<file path="config.mk">
export PLATFORM = ihp-sg13g2
export DESIGN_NAME = lane_rotator_pipe
export DESIGN_NICKNAME = d
export VERILOG_FILES = /design/src/rtl/lane_rotator_pipe.sv
export SDC_FILE = /design/constraint.sdc
export NUM_CORES = 1
export LEC_CHECK = 0
export ABC_AREA = 1
export ABC_CLOCK_PERIOD_IN_PS = 1830
export BUFFER_PORTS_ARGS = -buffer_cell sg13g2_buf_1
export CORE_AREA = 17 17 173 253
export DETAILED_ROUTE_END_ITERATION = 12
export DIE_AREA = 0 0 190 270
export HOLD_SLACK_MARGIN = 0.08
export PLACE_DENSITY = 0.63
export SYNTH_ARGS = -nofsm -noshare
export SYNTH_HDL_FRONTEND = slang
export SYNTH_SLANG_ARGS = --single-unit
</file>
<file path="constraint.sdc">
create_clock -name ACLK -period 1.83 [get_ports ACLK]
set_clock_uncertainty 0.15 [all_clocks]
set_input_delay 0.183 -clock ACLK [delete_from_list [all_inputs] [get_ports ACLK]]
set_output_delay 0.183 -clock ACLK [all_outputs]
set_load 0.05 [all_outputs]
</file>
<file path="src/rtl/lane_rotator_pipe.sv">
// Pipelined lane permuter: rotates or zero-fill shifts NUM_DATA lanes by a per-beat
// offset through a log2 barrel, one register per stage, with a valid/ready handshake.
module lane_rotator_pipe #(
  parameter int DATA_WIDTH = 16,
  parameter int NUM_DATA   = 4,
  parameter int CTRL_WIDTH = $clog2(NUM_DATA)
) (
  input  logic                           ACLK,
  input  logic                           RESET,
  input  logic                           IN_VALID,
  output logic                           IN_READY,
  input  logic [DATA_WIDTH*NUM_DATA-1:0] DATA_IN,
  input  logic [CTRL_WIDTH-1:0]          CTRL_IN,
  input  logic [1:0]                     MODE_IN,
  output logic                           OUT_VALID,
  input  logic                           OUT_READY,
  output logic [DATA_WIDTH*NUM_DATA-1:0] DATA_OUT,
  output logic [NUM_DATA-1:0]            LANE_MASK
);

  localparam int BW = DATA_WIDTH * NUM_DATA;
  localparam logic [1:0] MODE_ROR = 2'b00;
  localparam logic [1:0] MODE_ROL = 2'b01;
  localparam logic [1:0] MODE_SHR = 2'b10;

  logic                  advance;

  logic                  valid_q [CTRL_WIDTH];
  logic                  valid_d [CTRL_WIDTH];
  logic [BW-1:0]         data_q  [CTRL_WIDTH];
  logic [BW-1:0]         data_d  [CTRL_WIDTH];
  logic [NUM_DATA-1:0]   mask_q  [CTRL_WIDTH];
  logic [NUM_DATA-1:0]   mask_d  [CTRL_WIDTH];
  logic [CTRL_WIDTH-1:0] ctrl_q  [CTRL_WIDTH];
  logic [CTRL_WIDTH-1:0] ctrl_d  [CTRL_WIDTH];
  logic [1:0]            mode_q  [CTRL_WIDTH];
  logic [1:0]            mode_d  [CTRL_WIDTH];

  // Stage inputs: stage 0 takes the port, stage k takes stage k-1's register.
  logic                  stg_valid [CTRL_WIDTH];
  logic [BW-1:0]         stg_data  [CTRL_WIDTH];
  logic [NUM_DATA-1:0]   stg_mask  [CTRL_WIDTH];
  logic [CTRL_WIDTH-1:0] stg_ctrl  [CTRL_WIDTH];
  logic [1:0]            stg_mode  [CTRL_WIDTH];

  assign advance   = !valid_q[CTRL_WIDTH-1] || OUT_READY;
  assign IN_READY  = advance;
  assign OUT_VALID = valid_q[CTRL_WIDTH-1];
  assign DATA_OUT  = data_q[CTRL_WIDTH-1];
  assign LANE_MASK = mask_q[CTRL_WIDTH-1];

  always_comb begin
    stg_valid[0] = IN_VALID;
    stg_data[0]  = DATA_IN;
    stg_mask[0]  = '1;
    stg_ctrl[0]  = CTRL_IN;
    stg_mode[0]  = MODE_IN;
    for (int unsigned k = 1; k < CTRL_WIDTH; k++) begin
      stg_valid[k] = valid_q[k-1];
      stg_data[k]  = data_q[k-1];
      stg_mask[k]  = mask_q[k-1];
      stg_ctrl[k]  = ctrl_q[k-1];
      stg_mode[k]  = mode_q[k-1];
    end
  end

  always_comb begin
    int unsigned sh;
    int unsigned src;
    logic        keep;
    sh   = 0;
    src  = 0;
    keep = 1'b0;
    for (int unsigned k = 0; k < CTRL_WIDTH; k++) begin
      valid_d[k] = valid_q[k];
      data_d[k]  = data_q[k];
      mask_d[k]  = mask_q[k];
      ctrl_d[k]  = ctrl_q[k];
      mode_d[k]  = mode_q[k];
      if (advance) begin
        valid_d[k] = stg_valid[k];
        ctrl_d[k]  = stg_ctrl[k];
        mode_d[k]  = stg_mode[k];
        data_d[k]  = '0;
        mask_d[k]  = '0;
        sh = stg_ctrl[k][k] ? (32'd1 << k) : 32'd0;
        for (int unsigned i = 0; i < NUM_DATA; i++) begin
          // Right-moving modes read upward lanes, left-moving ones downward; src is
          // always reduced mod NUM_DATA and the shift modes gate it with keep.
          if (stg_mode[k] == MODE_ROR || stg_mode[k] == MODE_SHR) begin
            src  = (i + sh) % NUM_DATA;
            keep = (stg_mode[k] == MODE_ROR) || ((i + sh) < NUM_DATA);
          end else begin
            src  = (i + NUM_DATA - sh) % NUM_DATA;
            keep = (stg_mode[k] == MODE_ROL) || (i >= sh);
          end
          if (keep) begin
            data_d[k][i*DATA_WIDTH +: DATA_WIDTH] = stg_data[k][src*DATA_WIDTH +: DATA_WIDTH];
            mask_d[k][i] = stg_mask[k][src];
          end
        end
      end
    end
  end

  always_ff @(posedge ACLK) begin
    if (RESET) begin
      for (int unsigned k = 0; k < CTRL_WIDTH; k++) begin
        valid_q[k] <= 1'b0;
        data_q[k]  <= '0;
        mask_q[k]  <= '0;
        ctrl_q[k]  <= '0;
        mode_q[k]  <= '0;
      end
    end else begin
      for (int unsigned k = 0; k < CTRL_WIDTH; k++) begin
        valid_q[k] <= valid_d[k];
        data_q[k]  <= data_d[k];
        mask_q[k]  <= mask_d[k];
        ctrl_q[k]  <= ctrl_d[k];
        mode_q[k]  <= mode_d[k];
      end
    end
  end

endmodule

</file>
<file path="ihp-sg13g2_excerpts/config.mk">
# Excerpt of ihp-sg13g2/config.mk
# A value set with ?= is a default, which the design's own settings replace.
export DONT_USE_CELLS += \
sg13g2_lgcp_1 \
sg13g2_sighold \
sg13g2_slgcp_1 \
sg13g2_dfrbp_2
export CORE_MARGIN ?= 17.5
export PLACE_DENSITY ?= 0.65
export MIN_ROUTING_LAYER    ?= Metal2
export MAX_ROUTING_LAYER    ?= Metal5
</file>
<file path="ihp-sg13g2_excerpts/tech.lef">
# Excerpt of ihp-sg13g2/lef/sg13g2_tech.lef
LAYER Metal2
  TYPE ROUTING ;
  DIRECTION VERTICAL ;
  PITCH 0.48 ;
  WIDTH 0.20 ;
END Metal2
LAYER Metal3
  TYPE ROUTING ;
  DIRECTION HORIZONTAL ;
  PITCH 0.42 ;
  WIDTH 0.20 ;
END Metal3
LAYER Metal4
  TYPE ROUTING ;
  DIRECTION VERTICAL ;
  PITCH 0.48 ;
  WIDTH 0.20 ;
END Metal4
LAYER Metal5
  TYPE ROUTING ;
  DIRECTION HORIZONTAL ;
  PITCH 0.42 ;
  WIDTH 0.20 ;
END Metal5
# Excerpt of ihp-sg13g2/lef/sg13g2_stdcell.lef
SITE CoreSite
  CLASS CORE ;
  SIZE 0.48 BY 3.78 ;
END CoreSite
</file>
<file path="ihp-sg13g2_excerpts/setRC.tcl">
# Excerpt of ihp-sg13g2/setRC.tcl
# Resistance in kohm and capacitance in pF, per um of wire. Final timing uses extracted values instead.
set_layer_rc -layer Metal2 -resistance 2.53519E-03 -capacitance 1.69121E-04
set_layer_rc -layer Metal3 -resistance 1.54329E-03 -capacitance 1.82832E-04
set_layer_rc -layer Metal4 -resistance 6.31424E-04 -capacitance 1.66454E-04
set_layer_rc -layer Metal5 -resistance 6.84051E-04 -capacitance 8.57431E-05
set_wire_rc -signal -resistance 2.07259E-03 -capacitance 1.73072E-04
set_wire_rc -clock -resistance 2.48603E-03 -capacitance 1.44812E-04
</file>
<file path="ihp-sg13g2_excerpts/cells.lib">
/* Parts of the Liberty data used for synthesis and timing (excerpt, values as in the source). It
   holds, for a selection of cell families, the type with the most total area after synthesis (run
   1). It also covers part of the worst setup path after synthesis (run 1). Delay tables are given
   for some arcs of that path, cut to the rows and columns near its slews and loads. Where several
   tables fit an arc's edges, the slowest sets its delay; tables that set no delay on this path are
   left out. Further tables are examples, with their first few index points only. Everything else is
   left out. */
/* ihp-sg13g2/lib/sg13g2_stdcell_typ_1p20V_25C.lib */
library (sg13g2_stdcell_typ_1p20V_25C) {
  delay_model : table_lookup;
  capacitive_load_unit (1,pf);
  leakage_power_unit : "1pW";
  time_unit : "1ns";
  voltage_unit : "1V";
  nom_temperature : 25;
  nom_voltage : 1.2;
  operating_conditions (sg13g2_stdcell_typ_1p20V_25C) {
    process : 1;
    temperature : 25;
    voltage : 1.2;
  }
  lu_table_template (TIMING_DELAY_7x7ds1) {
    variable_1 : input_net_transition;
    variable_2 : total_output_net_capacitance;
  }
  power_lut_template (passive_POWER_7x1ds1) {
    variable_1 : input_transition_time;
  }
  cell (sg13g2_buf_4) {
    area : 14.5152;
    pin (X) {
      direction : "output";
      function : "A";
      timing () {
        related_pin : "A";
        timing_sense : positive_unate;
        timing_type : combinational;
        cell_rise (TIMING_DELAY_7x7ds1) {
          index_1 ("0.0186, 0.0966");
          index_2 ("0.001, 0.0936, 0.156");
          values ( \
            "0.0708627, 0.146472, 0.190494", \
            "0.112562, 0.189354, 0.233147" \
          );
        }
      }
    }
    pin (A) {
      direction : "input";
      capacitance : 0.00370215;
      rise_capacitance : 0.0038592;
      fall_capacitance : 0.00354511;
    }
  }
  cell (sg13g2_dfrbpq_1) {
    area : 48.9888;
    cell_leakage_power : 510.516;
    pin (Q) {
      direction : "output";
      function : "IQ";
      timing () {
        related_pin : "CLK";
        timing_sense : non_unate;
        timing_type : rising_edge;
        cell_rise (TIMING_DELAY_7x7ds1) {
          index_1 ("0.0186, 0.0966");
          index_2 ("0.039, 0.0648");
          values ( \
            "0.264872, 0.336742", \
            "0.303134, 0.374646" \
          );
        }
      }
    }
    pin (CLK) {
      direction : "input";
      capacitance : 0.00276968;
      rise_capacitance : 0.00296935;
      fall_capacitance : 0.00253673;
      internal_power () {
        rise_power (passive_POWER_7x1ds1) {
          index_1 ("0.0186, 0.0966, 0.174");
          values ( \
            "0.0110468, 0.0106605, 0.0106869" \
          );
        }
      }
    }
    pin (D) {
      direction : "input";
      capacitance : 0.00141962;
      rise_capacitance : 0.00140953;
      fall_capacitance : 0.00142972;
    }
    pin (RESET_B) {
      direction : "input";
      capacitance : 0.00508666;
      rise_capacitance : 0.00509659;
      fall_capacitance : 0.00507838;
    }
    ff (IQ,IQN) {
      clear : "RESET_B'";
      clocked_on : "CLK";
      next_state : "D";
    }
  }
  cell (sg13g2_nand2_1) {
    area : 7.2576;
    cell_leakage_power : 81.2456;
    pin (Y) {
      direction : "output";
      function : "!(A*B)";
      timing () {
        related_pin : "A";
        timing_sense : negative_unate;
        timing_type : combinational;
        cell_fall (TIMING_DELAY_7x7ds1) {
          index_1 ("0.0186, 0.0966");
          index_2 ("0.001, 0.0234, 0.039");
          values ( \
            "0.0301493, 0.124142, 0.187883", \
            "0.0529312, 0.165599, 0.230177" \
          );
        }
      }
    }
    pin (A) {
      direction : "input";
      capacitance : 0.00288593;
      rise_capacitance : 0.00292764;
      fall_capacitance : 0.00284422;
    }
    pin (B) {
      direction : "input";
      capacitance : 0.00297812;
      rise_capacitance : 0.00309603;
      fall_capacitance : 0.0028602;
    }
  }
  cell (sg13g2_nor2_1) {
    area : 7.2576;
    pin (Y) {
      direction : "output";
      function : "!(A+B)";
      timing () {
        related_pin : "B";
        timing_sense : negative_unate;
        timing_type : combinational;
        cell_rise (TIMING_DELAY_7x7ds1) {
          index_1 ("0.0186, 0.0966");
          index_2 ("0.001, 0.0234");
          values ( \
            "0.0354437, 0.167884", \
            "0.0583183, 0.203188" \
          );
        }
      }
    }
    pin (A) {
      direction : "input";
      capacitance : 0.00304068;
      rise_capacitance : 0.00301218;
      fall_capacitance : 0.00306918;
    }
    pin (B) {
      direction : "input";
      capacitance : 0.00291906;
      rise_capacitance : 0.00299277;
      fall_capacitance : 0.00284534;
    }
  }
  cell (sg13g2_o21ai_1) {
    area : 9.072;
    cell_leakage_power : 126.64;
    pin (Y) {
      direction : "output";
      function : "!((A1+A2)*B1)";
      timing () {
        related_pin : "B1";
        timing_sense : negative_unate;
        timing_type : combinational;
        when : "(!A1 * A2)";
        cell_rise (TIMING_DELAY_7x7ds1) {
          index_1 ("0.0186, 0.0966");
          index_2 ("0.001, 0.0234");
          values ( \
            "0.0262113, 0.103863", \
            "0.049992, 0.147256" \
          );
        }
      }
    }
    pin (A1) {
      direction : "input";
      capacitance : 0.00337155;
      rise_capacitance : 0.00346418;
      fall_capacitance : 0.00327892;
    }
    pin (A2) {
      direction : "input";
      capacitance : 0.0033406;
      rise_capacitance : 0.00352754;
      fall_capacitance : 0.00315366;
    }
    pin (B1) {
      direction : "input";
      capacitance : 0.00320963;
      rise_capacitance : 0.00329962;
      fall_capacitance : 0.00311964;
    }
  }
}
</file>
# The excerpt's cells in the synthesized netlist (run 1)
# synth_cell_usage
lib_cell,count,area_um2
dfrbpq_1,140,6858.4
nand2_1,227,1647.5
o21ai_1,130,1179.4
nor2_1,58,420.9
buf_4,11,159.7
types not in the excerpt (16),468,4015.3
all cells,1034,14281.1

# Cell delays on the worst setup path before layout (run 1)
# No wires, ideal clock.
# synth_path_start
path_type,reg2reg
launch_clock_arrival_ns,0.0000
# synth_path_arcs
lib_cell,arc,edge_in_out,in_slew_ns,output_load_pF,arc_delay_ns
dfrbpq_1,CLK to Q,rise to rise,0.0000,0.0560,0.3030
nand2_2,B to Y,rise to fall,0.2336,0.0084,0.1005
buf_8,A to X,fall to fall,0.0618,0.0286,0.0934
nor2_1,B to Y,fall to rise,0.0276,0.0039,0.0552
buf_4,A to X,rise to rise,0.0520,0.0293,0.1120
buf_8,A to X,rise to rise,0.0471,0.0299,0.0811
buf_2,A to X,rise to rise,0.0296,0.0293,0.1047
nand2_1,A to Y,rise to fall,0.0702,0.0031,0.0553
o21ai_1,B1 to Y,fall to rise,0.0400,0.0014,0.0343
# synth_capture
arrival_ns,0.9395
required_time_ns,1.5532
slack_ns,0.6136

==> results.txt, run 1 <==
ANT nets after route - 0
Net switching power - 1.85 mW
Switching portion of total power - 0.199
Hold crit path type - in2reg
Wire per inst - 24.6 microns
Max Fclk - 0.575 GHz
Fillers - 2068
Post-route setup slack - 0.0894 ns
Metal3 routed WL - 14.5 mm
Die Y - 270 microns
Top Layer Used - Metal5
Share of layout cells above drive strength 1 - 0.0569
Gate power share - 0.110
Tcrit/Tclk final - 0.951
Power Dens Cells - 479 nW/um^2
Setup TNS - 0 ns
PortBufs - 141
Core Region - 35900 sq um
CTS Buf Count - 49
Metal2 wire length - 18.9 mm
Avg Vias per Cell - 5.42
Most frequent cells after synthesis - nand2_1 (227), dfrbpq_1 (140), o21ai_1 (130), a21oi_1 (126), buf_1 (103)
Critical path startpoint - MODE_IN[0]
Slew HR - 0.872
Largest net degree at the start of global routing - 17
Root buf cell - buf_8
Cell Area, Synth - 14300 sq um
Min-Delay Startpoint - DATA_IN[10]
Min-Delay Path Depth - 5
Fin. Hold Viols - 0
CTS H-tree depth - 5
Fin. max-slew vios - 0
Ranking of synthesized cells by area - dfrbpq_1 (48%), nand2_1 (12%), o21ai_1 (8.3%), a21oi_1 (8.0%), buf_1 (5.2%)
Period minus WS final - 1.74 ns
P_int - 7.42 mW
Final nets - 1521
CP endpoint kind - flip-flop
Worst Tran Pin Value - 0.320 ns
Area growth syn-to-layout - 35.5%
Post-detail-place hpwl - 28.2 mm
Sequential area share after synthesis - 0.480
WS Path Type - in2reg
RSZ-0062 raised after global routing - false
Setup violators final - 0
Initial antenna violation count - 0
Ys flop type - dfrbpq_1
LEAKAGE - 1150 nW
Clock Power Share - 0.404
Pre-CTS setup slack - 0.299 ns
Reg clk slew, reported paths - 0.03 ns
First-pass GRT wire length - 54.7 mm
Largest fanout on the critical path - 8
Worst r2r src - valid_q[0][1]$_SDFFE_PP0P_
Initial Utilization - 0.398
IO Pins - 142
DRC Markers - 0
Status - finished, violations left
Die X-Extent - 190 microns
Total GRT Usage - 0.0943
N_taps - 0
Max-fanout violation count - 1
Clk buf depth - 3
Die footprint - 51300 sq um
Failing checks - max-fanout violations
Flop pwr share - 0.486
Post-synthesis cell type count - 21
Worst skew pair latency - 0.37 ns
Avg Synthesized Cell Area - 13.8 sq um
Via count - 7912
Maxcap violations - 0
Synth area leader - dfrbpq_1
Post-Syn Instances - 1034
Fin Hold WS - 0.0852 ns
Ant. Diodes - 0
Startpoint Class - input port
Metal4 WL post-DR - 2.45 mm
Most frequent cell after synthesis - nand2_1
Vias in the first global route - 7860
Cell row count - 61
CTS Sinks - 140
Crit path DAT - 1.85 ns
Worst path required time - 1.94 ns
Drt pass-1 iters - 5
Iteration-0 DRC Markers - 587
Gr ovfl total - 0
GPL Wtd Cong - 0.530
Synthesized flop and latch total - 140
Syn. warnings - 1
CTS tree - done
Maximum vdd drop - 10.3 mV
Worst reg2reg path depth - 9
Yosys top cell area share - 0.480
WL final - 35.9 mm
==> final cells by class <==
class,instances,area [sq um],share of cell area
clock buffer,49,1500,0.0777
clock inverter,12,65.3,0.00338
inverter,46,265,0.0137
multi-input combinational,709,5950,0.308
sequential,140,6860,0.354
tie,140,1020,0.0525
timing repair buffer,363,3690,0.191
==> logic make-up after synthesis <==
family,synth area share
AOI/OAI and AO/OA,0.164
other,0.000508
buffers and inverters,0.102
DFF,0.480
and+or+nand+nor,0.253
==> final timing paths <==
| path | endpoint | slack, ns |
|---|---|---|
| setup / recovery | data_q[0][13]$_SDFFE_PP0P_ | 0.09 |
| hold reg to reg | data_q[0][102]$_SDFFE_PP0P_ | 0.13 |
| setup reg to reg | data_q[0][20]$_SDFFE_PP0P_ | 0.19 |
| hold / removal | data_q[0][58]$_SDFFE_PP0P_ | 0.09 |
==> sequential cells by signal (all words and copies together), names as in the netlist <==
signal / cells
data_q: 128
mask_q: 7
mode_q: 2
valid_q: 2
ctrl_q: 1
==> what timing repair did <==
item / CTS / global route
setup buffers: 0 / 2
gates resized for setup: 0 / 6
hold endpoints to repair: 70 / 0
endpoints found under the setup margin: 0 / 11
hold buffers: 113 / 0
==> power by group through the flow <==
stage | combinational [mW] | sequential (mW) | clock [mW]
after global placement | 0.827 | 4.54 | 0
final | 1.02 | 4.51 | 3.75
after CTS | 1.01 | 4.51 | 3.78
after floorplan | 0.625 | 4.49 | 0
after global routing | 1.12 | 4.53 | 3.95
after detailed placement | 0.831 | 4.54 | 0
==> layout by cell type (no fill, tap or decap), types with 5 or more instances in the layout <==
cell type and n:
nor2_1 58, nand2b_1 5, o21ai_1 130, nand2_2 14, inv_1 54, dlygate4sd3_1 113, nand3_1 68, tiehi 140
nor2b_1 75, a21oi_1 126, buf_2 12, buf_1 237, dfrbpq_1 140, nand2_1 227, buf_16 16, buf_8 33
==> stage by stage <==
step | utilization | instance area, sq um | instances | power, mW
after floorplan | - | 15300 | 1173 | 5.12
after global placement | 0.444 | 15900 | 1283 | 5.36
after detailed placement | 0.444 | 15900 | 1283 | 5.37
after CTS | 0.539 | 19300 | 1457 | 9.30
after global routing | 0.540 | 19400 | 1459 | 9.60
final | 0.540 | 19400 | 1459 | 9.27
==> routing by layer <==
metal / vias to the layer above / global-route usage
Metal5: - / 0
Metal4: 6 / 0.00672
Metal3: 270 / 0.134
Metal2: 3518 / 0.250
Metal1: 4118 / -
==> critical path: stages <==
cell and delay [ns]:
buf_1 0.15, inv_2 0.07, buf_1 0.17, buf_1 0.22, nand3_1 0.12, nand3_1 0.06
dlygate4sd3_1 0.38, nand2_1 0.05, dlygate4sd3_1 0.40, nand2_1 0.03
(Power assumes the default switching activity.)
==> run 2: changes to the inputs <==
- BUFFER_PORTS_ARGS: -buffer_cell sg13g2_buf_1 -> -buffer_cell sg13g2_buf_2
- CORE_AREA: 17 17 173 253 -> 17 17 207 210
- DIE_AREA: 0 0 190 270 -> 0 0 224 227
- RECOVER_POWER: not set -> 100
==> run 2 against run 1 <==
The run still ends with max-fanout violations unresolved. Clock power about the same. Setup slack worse by 0.030 ns. Largest power group unchanged. Sequential power is essentially flat. Sequential share of layout area down 0.46 points. Cell area grew 1.3%. Maximum frequency decreased by 1.7%. Global-route usage grew 0.50 points. Hold slack got worse by 0.017 ns. Total power grew 0.58%. Final cell count is 0.34% higher.
==> results.txt, run 2 (synthesis gave the netlist of run 1 again) <==
Share of layout cells above drive strength 1 - 0.113 (+0.0558)
Largest fanout on the critical path - 8 (unchanged)
Multi-input logic area - 5950 sq um (unchanged)
Crit-path leading delay family - buffers and inverters
Worst Tran Pin Value - 0.373 ns (+0.0533 ns)
Slew HR - 0.851 (-0.0212)
Largest register FFs - 128 (unchanged)
CTS H-tree depth - 5 (unchanged)
Commonest cells after routing, fill and taps aside - nand2_1 (227), buf_1 (158), dfrbpq_1 (140), tiehi (140), o21ai_1 (130)
Clk buf depth - 3 (unchanged)
Clock Power Share - 0.403 (about the same)
Flop pwr share - 0.483 (-0.003)
Ant. Diodes - 0 (unchanged)
Pre-CTS setup slack - 0.284 ns (-0.0145 ns)
Reg clk slew, reported paths - 0.03 ns (about the same)
Commonest non-fill, non-tap cell in the layout - nand2_1
CTS tree - done
Failing checks - max-fanout violations
Largest Register - data_q
Setup TNS - 0 ns (unchanged)
RSZ-0062 raised after global routing - false
Largest net degree at the start of global routing - 17 (unchanged)
Iteration-0 DRC Markers - 423 (-28%)
Fin. Hold Viols - 0 (unchanged)
Initial Utilization - 0.399 (about the same)
Fillers - 2080 (+0.58%)
Avg Vias per Cell - 5.38 (-0.81%)
Initial antenna violation count - 0 (unchanged)
First-pass GRT wire length - 57.4 mm (+4.8%)
Max Fclk - 0.565 GHz (-1.7%)
P_int - 7.45 mW (+0.33%)
Worst path bufs/invs - 7 (+1)
GPL Wtd Cong - 0.547 (+3.2%)
LEAKAGE - 1140 nW (-1.3%)
PortBufs - 141 (unchanged)
Root buf cell - buf_8
Setup violators final - 0 (unchanged)
Core Region - 35800 sq um (about the same)
Hold crit path type - in2reg
Die X-Extent - 224 microns (+18%)
CTS Sinks - 140 (unchanged)
Wire per inst - 26.0 microns (+5.8%)
Maxcap violations - 0 (unchanged)
Maximum vdd drop - 8.55 mV (-17%)
Delay of the slowest critical-path stage - 0.38 ns (-0.02 ns)
Top Registers - data_q: 128 flops, mask_q: 7 flops
Net switching power - 1.88 mW (+1.6%)
Startpoint Class - input port
DRC Markers - 0 (unchanged)
Cell row count - 50 (-18%)
IO Pins - 142 (unchanged)
CTS Buf Count - 49 (unchanged)
ANT nets after route - 0 (unchanged)
Worst path required time - 1.93 ns (about the same)
Power Dens Cells - 476 nW/um^2 (-0.71%)
Worst skew pair latency - 0.37 ns (about the same)
Tcrit/Tclk final - 0.968 (+0.0165)
Area growth syn-to-layout - 37.3%
CP cell instances - dlygate4sd3_1 -> buf_1 -> inv_1 -> buf_2 -> buf_1 -> buf_2 -> o21ai_1 -> a21oi_1 -> dlygate4sd3_1
N_taps - 0 (unchanged)
WS Path Type - in2reg
Register area - 6860 sq um (unchanged)
Switching portion of total power - 0.202 (+0.00206)
Crit path DAT - 1.87 ns (+0.02 ns)
Gr ovfl total - 0 (unchanged)
Via count - 7875 (-0.47%)
Post-route setup slack - 0.0592 ns (-0.0302 ns)
Gate power share - 0.114 (+0.004)
Max-fanout violation count - 1 (unchanged)
Drt pass-1 iters - 5 (unchanged)
Post-detail-place hpwl - 29.3 mm (+4.1%)
Fin Hold WS - 0.0681 ns (-0.0170 ns)
Die footprint - 50800 sq um (-0.88%)
Vias in the first global route - 7970 (+1.4%)
Fin. max-slew vios - 0 (unchanged)
CP endpoint kind - flip-flop
WL final - 38.1 mm (+6.1%)
Power Total - 9.33 mW (+0.58%)
Status - finished, violations left
Final nets - 1526 (+0.33%)
Die Y - 227 microns (-16%)
CP max stage cell - dlygate4sd3_1
Total GRT Usage - 0.0993 (+0.00503)
Period minus WS final - 1.77 ns (+0.0302 ns)
## run 2: changes by cell type in the layout (fill, tap and decap cells not counted), sizes merged
| cell | delta |
|---|---|
| buf | +5 |
## run 2: worst paths after layout
check / startpoint / end / slack (ns) / depth (start not counted)
setup / recovery: RESET / data_q[0][40]$_SDFFE_PP0P_ / 0.06 / 9
hold / removal: CTRL_IN[0] / data_q[0][4]$_SDFFE_PP0P_ / 0.07 / 5
setup reg to reg: valid_q[0][1]$_SDFFE_PP0P_ / data_q[0][40]$_SDFFE_PP0P_ / 0.18 / 7
hold reg to reg: data_q[0][99]$_SDFFE_PP0P_ / data_q[0][99]$_SDFFE_PP0P_ / 0.13 / 2
## run 2: per-layer routing
metal	share of wire	vias to the layer above	wire, microns	GRT usage
Metal2	0.52	3546	19600	0.249
Metal4	0.031	5	1190	0
Metal1	-	4119	-	-
Metal3	0.45	205	17200	0.159
Metal5	0.00076	-	29	0
## run 2: timing repair
| item | in CTS | in global routing |
|---|---|---|
| endpoints found under the setup margin | 0 | 11 |
| hold buffers | 113 | 0 |
| gates resized for setup | 0 | 8 |
| setup buffers | 0 | 0 |
| endpoints found under the hold margin | 74 | 0 |
## run 2: power groups by stage
stage	Combinational (mW)	Clock (mW)	Sequential [mW]
3_5_place_dp	0.895	0	4.54
2_1_floorplan	0.625	0	4.49
4_1_cts	1.08	3.78	4.51
5_1_grt	1.16	3.93	4.52
3_3_place_gp	0.885	0	4.53
6_report	1.06	3.76	4.50
## run 2: worst reg2reg max path, stage by stage, from the launching register on
cell	delay, ns
dfrbpq_1	0.19
nand2_2	0.13
buf_1	0.17
buf_1	0.16
buf_2	0.17
o21ai_1	0.13
a21oi_1	0.05
dlygate4sd3_1	0.39
## run 2: layout make-up
| class | instances | area share |
|---|---|---|
| flip-flops and latches | 140 | 0.350 |
| repair buffers | 368 | 0.202 |
| inverters | 46 | 0.0130 |
| clock inverters | 12 | 0.00333 |
| tie cells | 140 | 0.0518 |
| clock buffers | 49 | 0.0767 |
| multi-input cells | 709 | 0.304 |
## run 2: metrics by stage
| stage | util | instance area, sq um | std cells |
|---|---|---|---|
| 6_report | 0.547 | 19600 | 1464 |
| 5_1_grt | 0.547 | 19600 | 1464 |
| 4_1_cts | 0.551 | 19800 | 1464 |
| 3_5_place_dp | 0.456 | 16300 | 1290 |
| 3_3_place_gp | 0.456 | 16300 | 1290 |
| 2_1_floorplan | - | 15300 | 1173 |
==> run 3: changes to the inputs <==
- CTS_BUF_LIST: not set -> sg13g2_buf_4
- REMOVE_ABC_BUFFERS: not set -> 1
==> run 3 against run 2 <==
The run still ends with max-fanout violations unresolved. Cell area fell by 4.1%. Hold slack improved by 0.060 ns. Core utilization shrank 2.3 points. Global-route usage is 0.96 points lower. Sequential power about the same. First-iteration DRC count is 9.5% higher. Total power fell by 21%. Non-clock buffer count fell by 2.
==> results.txt, run 3 (synthesis gave the netlist of run 1 again) <==
Vias in the first global route - 7825 (-1.8%)
LEAKAGE - 1150 nW (+1.6%)
Crit path DAT - 1.92 ns (+0.05 ns)
Top Registers - data_q: 128 flops, mask_q: 7 flops
Commonest cells after routing, fill and taps aside - nand2_1 (228), buf_1 (160), dfrbpq_1 (140), tiehi (140), o21ai_1 (130)
Final instance area - 18800 sq um (-4.1%)
FF-to-FF End - data_q[0][122]$_SDFFE_PP0P_
Tcrit/Tclk final - 0.978 (+0.0102)
Via count - 7676 (-2.5%)
Maxcap violations - 0 (unchanged)
Die Y - 227 microns (unchanged)
Setup violators final - 0 (unchanged)
Post-detail-place hpwl - 25.6 mm (-13%)
Total GRT Usage - 0.0897 (-0.00964)
N_taps - 0 (unchanged)
Worst skew pair latency - 0.39 ns (+0.02 ns)
WL final - 34.1 mm (-10%)
Worst path required time - 1.96 ns (+0.03 ns)
Ant. Diodes - 0 (unchanged)
GPL Wtd Cong - 0.510 (-6.8%)
Root buf cell - buf_4
CTS Sinks - 140 (unchanged)
Startpoint Class - input port
Failing checks - max-fanout violations
Setup TNS - 0 ns (unchanged)
Power Dens Cells - 391 nW/um^2 (-18%)
CTS H-tree depth - 5 (unchanged)
Fin. max-slew vios - 0 (unchanged)
Clk buf depth - 3 (unchanged)
Share of layout cells above drive strength 1 - 0.107 (-0.00532)
WS Path Type - in2reg
Die footprint - 50800 sq um (unchanged)
Slew HR - 0.881 (+0.0295)
PortBufs - 141 (unchanged)
CTS tree - done
Reg2reg setup slack - 0.11 ns (-0.07 ns)
Critical path startpoint - MODE_IN[0]
GRT Metal4 Usage - 0.00157 (+0.00157)
Core Region - 35800 sq um (unchanged)
First-pass GRT wire length - 52.2 mm (-8.9%)
DRC Markers - 0 (unchanged)
Initial Utilization - 0.399 (unchanged)
Hold crit path type - in2reg
Worst Tran Pin Value - 0.299 ns (-0.0740 ns)
Power Total - 7.34 mW (-21%)
CTS Buf Count - 49 (unchanged)
CP endpoint kind - flip-flop
Die X-Extent - 224 microns (unchanged)
Max-fanout violation count - 1 (unchanged)
Largest net degree at the start of global routing - 17 (unchanged)
Status - finished, violations left
Register area - 6860 sq um (unchanged)
Drt pass-1 iters - 4 (-1)
Gr ovfl total - 0 (unchanged)
Initial antenna violation count - 0 (unchanged)
CP Capture Point - data_q[0][10]$_SDFFE_PP0P_
Avg Vias per Cell - 5.25 (-2.4%)
Largest Register - data_q
Maximum vdd drop - 7.77 mV (-9.2%)
Setup Buffers After CTS - 0 (unchanged)
Cell row count - 50 (unchanged)
ANT nets after route - 0 (unchanged)
IO Pins - 142 (unchanged)
Final nets - 1524 (-0.13%)
Area growth syn-to-layout - 31.6%
Worst reg2reg path depth - 8 (+1)
Layer with the highest usage - Metal2
Metal2 Usage GRT - 0.227 (-0.0215)
Commonest non-fill, non-tap cell in the layout - nand2_1
Multi-input logic area - 5950 sq um (unchanged)
Fin Hold WS - 0.128 ns (+0.0597 ns)
Period minus WS final - 1.79 ns (+0.0187 ns)
Metal3 Use GR - 0.140 (-0.0187)
Largest register FFs - 128 (unchanged)
Pre-CTS setup slack - 0.348 ns (+0.0640 ns)
Post-route setup slack - 0.0405 ns (-0.0187 ns)
Largest fanout on the critical path - 8 (unchanged)
Dpl cell area - 16200 sq um (-0.93%)
Fillers - 2172 (+4.4%)
Worst r2r src - valid_q[0][1]$_SDFFE_PP0P_
Reg clk slew, reported paths - 0.04 ns (about the same)
Max Fclk - 0.559 GHz (-1.0%)
Iteration-0 DRC Markers - 463 (+9.5%)
Wire per inst - 23.3 microns (-10%)
Fin. Hold Viols - 0 (unchanged)
[run 3: final cells by class]
class,instances,area share
clock buffers,49,0.0378
multi-input cells,709,0.317
repair buffers,366,0.209
inverters,46,0.0141
clock inverters,12,0.00348
flip-flops and latches,140,0.365
tie cells,140,0.0541
[run 3: stage by stage]
step | cells | util
6_report | 1462 | 0.524
5_1_grt | 1462 | 0.524
4_1_cts | 1462 | 0.528
3_5_place_dp | 1282 | 0.452
3_3_place_gp | 1282 | 0.452
2_1_floorplan | 1035 | -
[run 3: per-layer routing]
metal	vias to the layer above	routed length, microns
Metal3	156	15000
Metal5	-	18
Metal4	2	1030
Metal1	4109	-
Metal2	3409	18100
[run 3: report_power, final]
group	internal, mW	switching [mW]
combinational	0.435	0.601
sequential	4.39	0.0873
clock	0.996	0.829
total	5.82	1.52
[run 3: timing repair]
action	CTS	global route
gates resized for setup	0	9
endpoints found under the setup margin	0	55
hold endpoints to repair	72	0
hold buffers	119	0
[run 3: worst min path at each step]
stage / start / to / slack, ns / cells after the start
2_1_floorplan: RESET / mask_q[0][2]$_SDFFE_PP0P_ / 0.09 / 1
3_3_place_gp: data_q[0][117]$_SDFFE_PP0P_ / data_q[0][117]$_SDFFE_PP0P_ / 0.13 / 2
3_5_place_dp: data_q[0][82]$_SDFFE_PP0P_ / data_q[0][82]$_SDFFE_PP0P_ / 0.13 / 2
4_1_cts: OUT_READY / valid_q[0][0]$_SDFFE_PP0P_ / 0.11 / 7
5_1_grt: MODE_IN[0] / data_q[0][54]$_SDFFE_PP0P_ / 0.11 / 6
6_report: MODE_IN[0] / data_q[0][54]$_SDFFE_PP0P_ / 0.13 / 6
[run 3: critical path, cell delays in order]
cell and delay [ns]:
buf_2 0.08, dlygate4sd3_1 0.40, inv_2 0.10, buf_2 0.16, nand3_1 0.08, nand3_1 0.04, dlygate4sd3_1 0.37, nand2_1 0.05
dlygate4sd3_1 0.40, nand2_1 0.04
